**src/rtl/alu_pkg.sv**
```systemverilog
// Shared definitions for the ALU command sequencer: opcodes, FSM states and
// the command record that travels through the command FIFO.
package alu_pkg;

  localparam int WIDTH = 8;
  localparam int OP_W  = 4;

  localparam logic [OP_W-1:0] OP_ADD  = 4'b0000;
  localparam logic [OP_W-1:0] OP_SUB  = 4'b0001;
  localparam logic [OP_W-1:0] OP_MUL  = 4'b0010;
  localparam logic [OP_W-1:0] OP_DIV  = 4'b0011;
  localparam logic [OP_W-1:0] OP_SHL  = 4'b0100;
  localparam logic [OP_W-1:0] OP_SHR  = 4'b0101;
  localparam logic [OP_W-1:0] OP_LAND = 4'b0110;
  localparam logic [OP_W-1:0] OP_LOR  = 4'b0111;
  localparam logic [OP_W-1:0] OP_AND  = 4'b1000;
  localparam logic [OP_W-1:0] OP_OR   = 4'b1001;
  localparam logic [OP_W-1:0] OP_XOR  = 4'b1010;
  localparam logic [OP_W-1:0] OP_EQ   = 4'b1011;
  localparam logic [OP_W-1:0] OP_NE   = 4'b1100;
  localparam logic [OP_W-1:0] OP_GT   = 4'b1101;
  localparam logic [OP_W-1:0] OP_LT   = 4'b1110;
  localparam logic [OP_W-1:0] OP_MOD  = 4'b1111;

  typedef enum logic [1:0] {
    S_IDLE = 2'd0,
    S_EXEC = 2'd1,
    S_RESP = 2'd2
  } state_e;

  // 21-bit FIFO entry: {op, a, b, use_acc}
  typedef struct packed {
    logic [OP_W-1:0]  op;
    logic [WIDTH-1:0] a;
    logic [WIDTH-1:0] b;
    logic             use_acc;
  } cmd_t;

  // Division and modulo by zero are reported as errors instead of results.
  function automatic logic is_div_by_zero(input logic [OP_W-1:0] op,
                                          input logic [WIDTH-1:0] b);
    return ((op == OP_DIV) || (op == OP_MOD)) && (b == '0);
  endfunction

endpackage

```
**src/rtl/alu_cmd_fifo.sv**
```systemverilog
// Synchronous command FIFO; one extra pointer bit distinguishes full from empty.
module alu_cmd_fifo
  import alu_pkg::*;
#(
  parameter int DEPTH = 4
) (
  input  logic clk,
  input  logic rst_n,
  input  logic push,
  input  cmd_t wdata,
  input  logic pop,
  output cmd_t rdata,
  output logic full,
  output logic empty
);

  localparam int AW = $clog2(DEPTH);
  localparam logic [AW:0] PTR_ONE = {{AW{1'b0}}, 1'b1};

  logic [AW:0] wr_ptr_q, wr_ptr_d;
  logic [AW:0] rd_ptr_q, rd_ptr_d;
  cmd_t        mem_q [DEPTH];
  logic        do_push, do_pop;

  assign full    = (wr_ptr_q[AW] != rd_ptr_q[AW]) &&
                   (wr_ptr_q[AW-1:0] == rd_ptr_q[AW-1:0]);
  assign empty   = (wr_ptr_q == rd_ptr_q);
  assign do_push = push && !full;
  assign do_pop  = pop && !empty;
  assign rdata   = mem_q[rd_ptr_q[AW-1:0]];

  always_comb begin
    wr_ptr_d = wr_ptr_q;
    rd_ptr_d = rd_ptr_q;
    if (do_push) wr_ptr_d = wr_ptr_q + PTR_ONE;
    if (do_pop)  rd_ptr_d = rd_ptr_q + PTR_ONE;
  end

  // NOTE: sequential state uses non-blocking assignment so every flop samples
  // its inputs from before the edge, independent of block evaluation order.
  always_ff @(posedge clk or negedge rst_n) begin
    if (!rst_n) begin
      wr_ptr_q <= '0;
      rd_ptr_q <= '0;
    end else begin
      wr_ptr_q <= wr_ptr_d;
      rd_ptr_q <= rd_ptr_d;
    end
  end

  // NOTE: storage is left unreset; emptying the pointers already hides stale
  // entries, and a reset here would cost a reset net on every storage bit.
  always_ff @(posedge clk) begin
    if (do_push) mem_q[wr_ptr_q[AW-1:0]] <= wdata;
  end

endmodule

```
**src/rtl/alu_cmd_sequencer.sv**
```systemverilog
// Initiator side of the 8-bit ALU: queues commands, drives registered ALU
// operands, captures the result one cycle later and returns it as a response.
module alu_cmd_sequencer
  import alu_pkg::*;
#(
  parameter int DEPTH = 4
) (
  input  logic             clk,
  input  logic             rst_n,
  input  logic             cmd_valid,
  output logic             cmd_ready,
  input  logic [OP_W-1:0]  cmd_op,
  input  logic [WIDTH-1:0] cmd_a,
  input  logic [WIDTH-1:0] cmd_b,
  input  logic             cmd_use_acc,
  output logic [WIDTH-1:0] alu_a,
  output logic [WIDTH-1:0] alu_b,
  output logic [OP_W-1:0]  alu_sel,
  input  logic [WIDTH-1:0] alu_out,
  input  logic             alu_cout,
  output logic             rsp_valid,
  input  logic             rsp_ready,
  output logic [WIDTH-1:0] rsp_data,
  output logic             rsp_cout,
  output logic             rsp_err,
  output logic [OP_W-1:0]  rsp_op,
  output logic [WIDTH-1:0] acc_out,
  output logic             busy
);

  state_e           state_q, state_d;
  logic [WIDTH-1:0] alu_a_q, alu_a_d;
  logic [WIDTH-1:0] alu_b_q, alu_b_d;
  logic [OP_W-1:0]  alu_sel_q, alu_sel_d;
  logic             rsp_valid_q, rsp_valid_d;
  logic [WIDTH-1:0] rsp_data_q, rsp_data_d;
  logic             rsp_cout_q, rsp_cout_d;
  logic             rsp_err_q, rsp_err_d;
  logic [OP_W-1:0]  rsp_op_q, rsp_op_d;
  logic [WIDTH-1:0] acc_q, acc_d;

  logic fifo_push, fifo_pop, fifo_full, fifo_empty;
  logic div_err;
  cmd_t push_cmd, head_cmd;

  assign cmd_ready = !fifo_full;
  assign fifo_push = cmd_valid && !fifo_full;
  assign push_cmd  = '{op: cmd_op, a: cmd_a, b: cmd_b, use_acc: cmd_use_acc};

  alu_cmd_fifo #(.DEPTH(DEPTH)) u_fifo (
    .clk   (clk),
    .rst_n (rst_n),
    .push  (fifo_push),
    .wdata (push_cmd),
    .pop   (fifo_pop),
    .rdata (head_cmd),
    .full  (fifo_full),
    .empty (fifo_empty)
  );

  // The registered ALU inputs still describe the command being executed.
  assign div_err = is_div_by_zero(alu_sel_q, alu_b_q);

  // NOTE: every output of this block gets a default first, so no path through
  // the case statement can leave a signal unassigned and infer a latch.
  always_comb begin
    state_d     = state_q;
    alu_a_d     = alu_a_q;
    alu_b_d     = alu_b_q;
    alu_sel_d   = alu_sel_q;
    rsp_valid_d = rsp_valid_q;
    rsp_data_d  = rsp_data_q;
    rsp_cout_d  = rsp_cout_q;
    rsp_err_d   = rsp_err_q;
    rsp_op_d    = rsp_op_q;
    acc_d       = acc_q;
    fifo_pop    = 1'b0;

    case (state_q)
      S_IDLE: begin
        if (!fifo_empty) begin
          fifo_pop = 1'b1;
          state_d  = S_EXEC;
        end
      end
      S_EXEC: begin
        rsp_valid_d = 1'b1;
        rsp_op_d    = alu_sel_q;
        rsp_err_d   = div_err;
        rsp_data_d  = div_err ? '0 : alu_out;
        rsp_cout_d  = (alu_sel_q == OP_ADD) && alu_cout;
        if (!div_err) acc_d = alu_out;
        state_d = S_RESP;
      end
      S_RESP: begin
        if (rsp_ready) begin
          rsp_valid_d = 1'b0;
          if (!fifo_empty) begin
            fifo_pop = 1'b1;
            state_d  = S_EXEC;
          end else begin
            state_d = S_IDLE;
          end
        end
      end
      default: state_d = S_IDLE;
    endcase

    // acc_q already holds the previous result here, since execution is serial.
    if (fifo_pop) begin
      alu_sel_d = head_cmd.op;
      alu_b_d   = head_cmd.b;
      alu_a_d   = head_cmd.use_acc ? acc_q : head_cmd.a;
    end
  end

  always_ff @(posedge clk or negedge rst_n) begin
    if (!rst_n) begin
      state_q     <= S_IDLE;
      alu_a_q     <= '0;
      alu_b_q     <= '0;
      alu_sel_q   <= '0;
      rsp_valid_q <= 1'b0;
      rsp_data_q  <= '0;
      rsp_cout_q  <= 1'b0;
      rsp_err_q   <= 1'b0;
      rsp_op_q    <= '0;
      acc_q       <= '0;
    end else begin
      state_q     <= state_d;
      alu_a_q     <= alu_a_d;
      alu_b_q     <= alu_b_d;
      alu_sel_q   <= alu_sel_d;
      rsp_valid_q <= rsp_valid_d;
      rsp_data_q  <= rsp_data_d;
      rsp_cout_q  <= rsp_cout_d;
      rsp_err_q   <= rsp_err_d;
      rsp_op_q    <= rsp_op_d;
      acc_q       <= acc_d;
    end
  end

  assign alu_a     = alu_a_q;
  assign alu_b     = alu_b_q;
  assign alu_sel   = alu_sel_q;
  assign rsp_valid = rsp_valid_q;
  assign rsp_data  = rsp_data_q;
  assign rsp_cout  = rsp_cout_q;
  assign rsp_err   = rsp_err_q;
  assign rsp_op    = rsp_op_q;
  assign acc_out   = acc_q;
  assign busy      = !fifo_empty || (state_q != S_IDLE);

endmodule
```
**config.mk**
```make
export PLATFORM = ihp-sg13g2
export DESIGN_NAME = alu_cmd_sequencer
export DESIGN_NICKNAME = d
export VERILOG_FILES = /design/src/rtl/alu_pkg.sv /design/src/rtl/alu_cmd_fifo.sv /design/src/rtl/alu_cmd_sequencer.sv
export SDC_FILE = /design/constraint.sdc
export NUM_CORES = 1
export LEC_CHECK = 0
export ABC_AREA = 1
export BUFFER_PORTS_ARGS = -buffer_cell sg13g2_buf_2
export CORE_MARGIN = 20
export CORE_UTILIZATION = 40
export CTS_BUF_LIST = sg13g2_buf_8
export CTS_CLUSTER_DIAMETER = 80
export CTS_CLUSTER_SIZE = 4
export DETAILED_ROUTE_END_ITERATION = 8
export GPL_TIMING_DRIVEN = 0
export HOLD_SLACK_MARGIN = 0.06
export PLACE_DENSITY = 0.62
export SLEW_MARGIN = 5
export SYNTH_ARGS = -nofsm -noshare
export SYNTH_HDL_FRONTEND = slang
export SYNTH_SLANG_ARGS = --single-unit
export TNS_END_PERCENT = 5
```
**constraint.sdc**
```tcl
create_clock -name clk -period 1.9 [get_ports clk]
set_clock_uncertainty 0.05 [all_clocks]
set_input_delay 0.57 -clock clk [delete_from_list [all_inputs] [get_ports clk]]
set_output_delay 0.57 -clock clk [all_outputs]
set_load 0.02 [all_outputs]
```
==> results.py <==
metrics = {
    "cells_and_area": {
        "top_library_cells_by_usage_in_the_layout_fill_and_taps_aside": "sg13g2_nand2_1, sg13g2_dfrbpq_1, sg13g2_buf_2",
        "layout_area_growth_over_synthesis_pct": 24.1,
        "insertedDiodeCount": 0,
        "design_area_sq_mm": 0.0154,
        "ratio_of_cells_with_drive_above_1_in_the_final_layout_pct": 18.9,
        "mostFrequentLayoutCell": "sg13g2_nand2_1",
        "finished_core_util_pct": 51.5,
        "finish.net_count": 1085,
        "final_cells": 1056,
    },
    "synthesis": {
        "postSynthAreaPerCell_sq_um": 16.0,
        "mappedNetlistArea_sq_mm": 0.0124,
        "synthesis.instances": 776,
        "synth.distinct_cells": 29,
        "postSynthRegisterBits": 135,
        "synth_sequential_area_ratio_pct": 53.3,
        "synth.yosys.warnings": 1,
    },
    "power_and_ir_drop": {
        "net-switching-power_mw": 4.13,
        "cell_internal_pwr_mw": 9.65,
        "power_density_mw_per_mm2": 895,
        "vdd_drop_max_mv": 17.1,
        "power.leakage_nw": 993,
        "proportion_of_total_power_due_to_net_switching_pct": 30.0,
        "seqPwrFrac_pct": 44.8,
        "share_clk_of_total_power_pct": 20.6,
        "share_comb_of_total_power_pct": 34.6,
    },
    "drt": {
        "wl_per_cell_um": 25.9,
        "detail_route.drc_violations": 0,
        "drtAntennaViolNets": 0,
        "vias_per_cell": 5.61,
        "first_pass_iters": 5,
        "vias": 5929,
        "dr.first_iter.drc_count": 306,
        "wire_length_reported_by_the_detailed_router_mm": 27.4,
    },
    "run_status": {
        "violated_checks": "fanout limit",
        "result_of_the_run": "finished, violations left",
    },
    "placed_design": {
        "io_buffer_count": 77,
        "post_placement_cell_area_sq_mm": 0.0142,
        "place.gp.congestion": 0.538,
        "dp_hpwl_mm": 21.7,
        "placed_cells": 999,
    },
    "grt": {
        "wire_length_of_the_first_global_routing_pass_mm": 42.0,
        "grt_pass1_vias": 6135,
        "grt.overflow.total": 0,
        "antenna_found_initial": 0,
        "grt.total_usage_pct": 7.89,
        "pin_count_of_the_biggest_net_entering_global_routing": 17,
    },
    "timing": {
        "timing.final.crit_share_pct": 94.2,
        "hold_violations": 0,
        "relSlewSlack_pct": 89.9,
        "setup-violations-final": 0,
        "drv_fanout": 1,
        "tightestPinTransition_ns": 0.254,
        "grt_setup_unrepaired": "false",
        "max_freq_ghz": 0.558,
        "whs_ns": 0.232,
        "drv_slew": 0,
        "tns_ns": 0,
        "final.min_clock_period_ns": 1.79,
    },
    "worst_setup_path": {
        "worst_setup_path_end_kind": "primary output",
        "worst_path_most_repeated_cell": "sg13g2_buf_8",
        "path_max_fanout": 8,
        "max_stage_delay_ns": 0.18,
        "timing.critical_path.slowest_stage_cell": "sg13g2_dfrbpq_1",
        "worst-setup-path-type": "flip-flop to primary output",
        "cp_data_arrival_time_ns": 1.17,
        "required_ns": 1.28,
        "worstPathCellList": "buf_8, xnor2_1, nand3_1, buf_8, buf_4, buf_4, buf_8",
        "timing.critical_path.from_type": "flip-flop",
    },
    "clock_network": {
        "cts.sink_count": 135,
        "cts_htree_levels": 5,
        "cts_inserted_buffers": 49,
        "clockRootBuffer": "sg13g2_buf_8",
        "clkSlewWorstSetupHoldPaths_ns": 0.03,
        "clk-insertion-delay-late_ns": 0.31,
        "number_of_buffers_between_clock_root_and_the_deepest_sink": 3,
        "tritoncts": "built",
    },
    "die": {
        "die-area_sq_mm": 0.0467,
        "chipWidth_um": 216,
        "tapcell.inserted": 0,
        "core_sq_mm": 0.0299,
        "pin_count": 79,
        "die_height_um": 216,
        "start_util_pct": 41.5,
        "std_cell_rows": 45,
    },
    "flow_run": {
        "maxCapViolCount": 0,
    },
    "min_path": {
        "worst_hold_path_type": "flip-flop to flip-flop",
    },
}
[worst paths after layout]
check                           depth (start not counted)  slack, ns                      endpoint                           start
worst max-delay path                                    7       0.11                     cmd_ready  u_fifo.wr_ptr_q[0]$_DFFE_PN0P_
worst min-delay path                                    2       0.23  u_fifo.mem_q[1][3]$_DFFE_PP_    u_fifo.mem_q[1][3]$_DFFE_PP_
worst max register to register                         12       0.19        alu_sel[0]$_DFFE_PN0P_  u_fifo.rd_ptr_q[0]$_DFFE_PN0P_
worst min register to register                          2       0.23  u_fifo.mem_q[1][3]$_DFFE_PP_    u_fifo.mem_q[1][3]$_DFFE_PP_
max in group asynchronous                               5       0.54        alu_sel[3]$_DFFE_PN0P_                           rst_n
min in group asynchronous                               3       0.68       rsp_data[2]$_DFFE_PN0P_                           rst_n
[through the flow]
step	setup slack [ns]	power, mW
floorplan	0.578	9.29
global placement	0.400	10.6
detailed placement	0.0206	10.9
CTS	0.00421	13.8
global route	0.0165	14.6
finish	0.109	13.8
[worst max-delay path: cells and delay by family, from the launching register on]
family | cells | cell delay [ns]
xor+xnor | 1 | 0.09
buf+inv | 5 | 0.46
flops | 1 | 0.18
simple gates | 1 | 0.13
[routing by layer]
layer / GRT usage, % / wire length (um)
Metal2: 18.9 / 13700
Metal3: 13.3 / 12900
Metal4: 0 / 750
Metal5: 0 / 0
[Yosys cell counts, drive strengths merged]
cell	instances	area share [%]
nand2	279	17
dfrbpq	135	53
nand4	84	7.4
buf	59	7.1
inv	37	1.7
nor2	35	2.1
nand3	30	2.2
nand2b	29	2.1
o21ai	28	2.0
nor2b	21	1.6
a22oi	13	1.1
a21oi	10	0.78
xnor2	6	0.70
and2	2	0.15
nor3	2	0.15
xor2	2	0.23
a21o	1	0.10
nand3b	1	0.10
nor4	1	0.088
tiehi	1	0.059
[cells by family (layout without fill, tap and decap cells)]
kind of cell | after synthesis | in the layout | synth area share [%]
buffers and inverters | 96 | 293 | 8.76
xor gates and xnor gates | 8 | 8 | 0.936
other | 1 | 84 | 0.0585
AOI/OAI and AO/OA | 52 | 52 | 4.06
and+or+nand+nor | 484 | 484 | 32.9
DFF | 135 | 135 | 53.3
[state kept, by name, summed over array words and instances, names as in the netlist]
| signal | cells |
|---|---|
| u_fifo.mem_q | 84 |
| acc_out | 8 |
| alu_a | 8 |
| alu_b | 8 |
| rsp_data | 8 |
| alu_sel | 4 |
| rsp_op | 4 |
| u_fifo.rd_ptr_q | 3 |
| u_fifo.wr_ptr_q | 3 |
| state_q | 2 |
| rsp_cout | 1 |
| rsp_err | 1 |
| rsp_valid | 1 |
[power by group through the flow]
stage                     sequential (mW)  combinational [mW]  clock, mW
after floorplan                      6.32                2.97          0
after global placement               6.18                4.42          0
after detailed placement             6.21                4.73          0
after CTS                            6.19                4.75       2.87
after global routing                 6.29                5.31       3.02
final                                6.18                4.77       2.84
[area by class of cell]
cell class | instances | area, sq um
fillers | 1742 | 14500
inverters | 37 | 205
clock inverters | 7 | 38.1
tie cells | 84 | 610
flip-flops and latches | 135 | 6620
plain buffers | 59 | 887
clock buffers | 49 | 1160
repair buffers | 141 | 1190
multi-input cells | 544 | 4700
[timing repair]
action	CTS	global route
setup buffers	0	1
setup endpoints to repair	1	6
gates resized for setup	1	7
pin swaps	0	3
hold buffers	0	0
No activity file was read; power rests on OpenSTA's default activity.
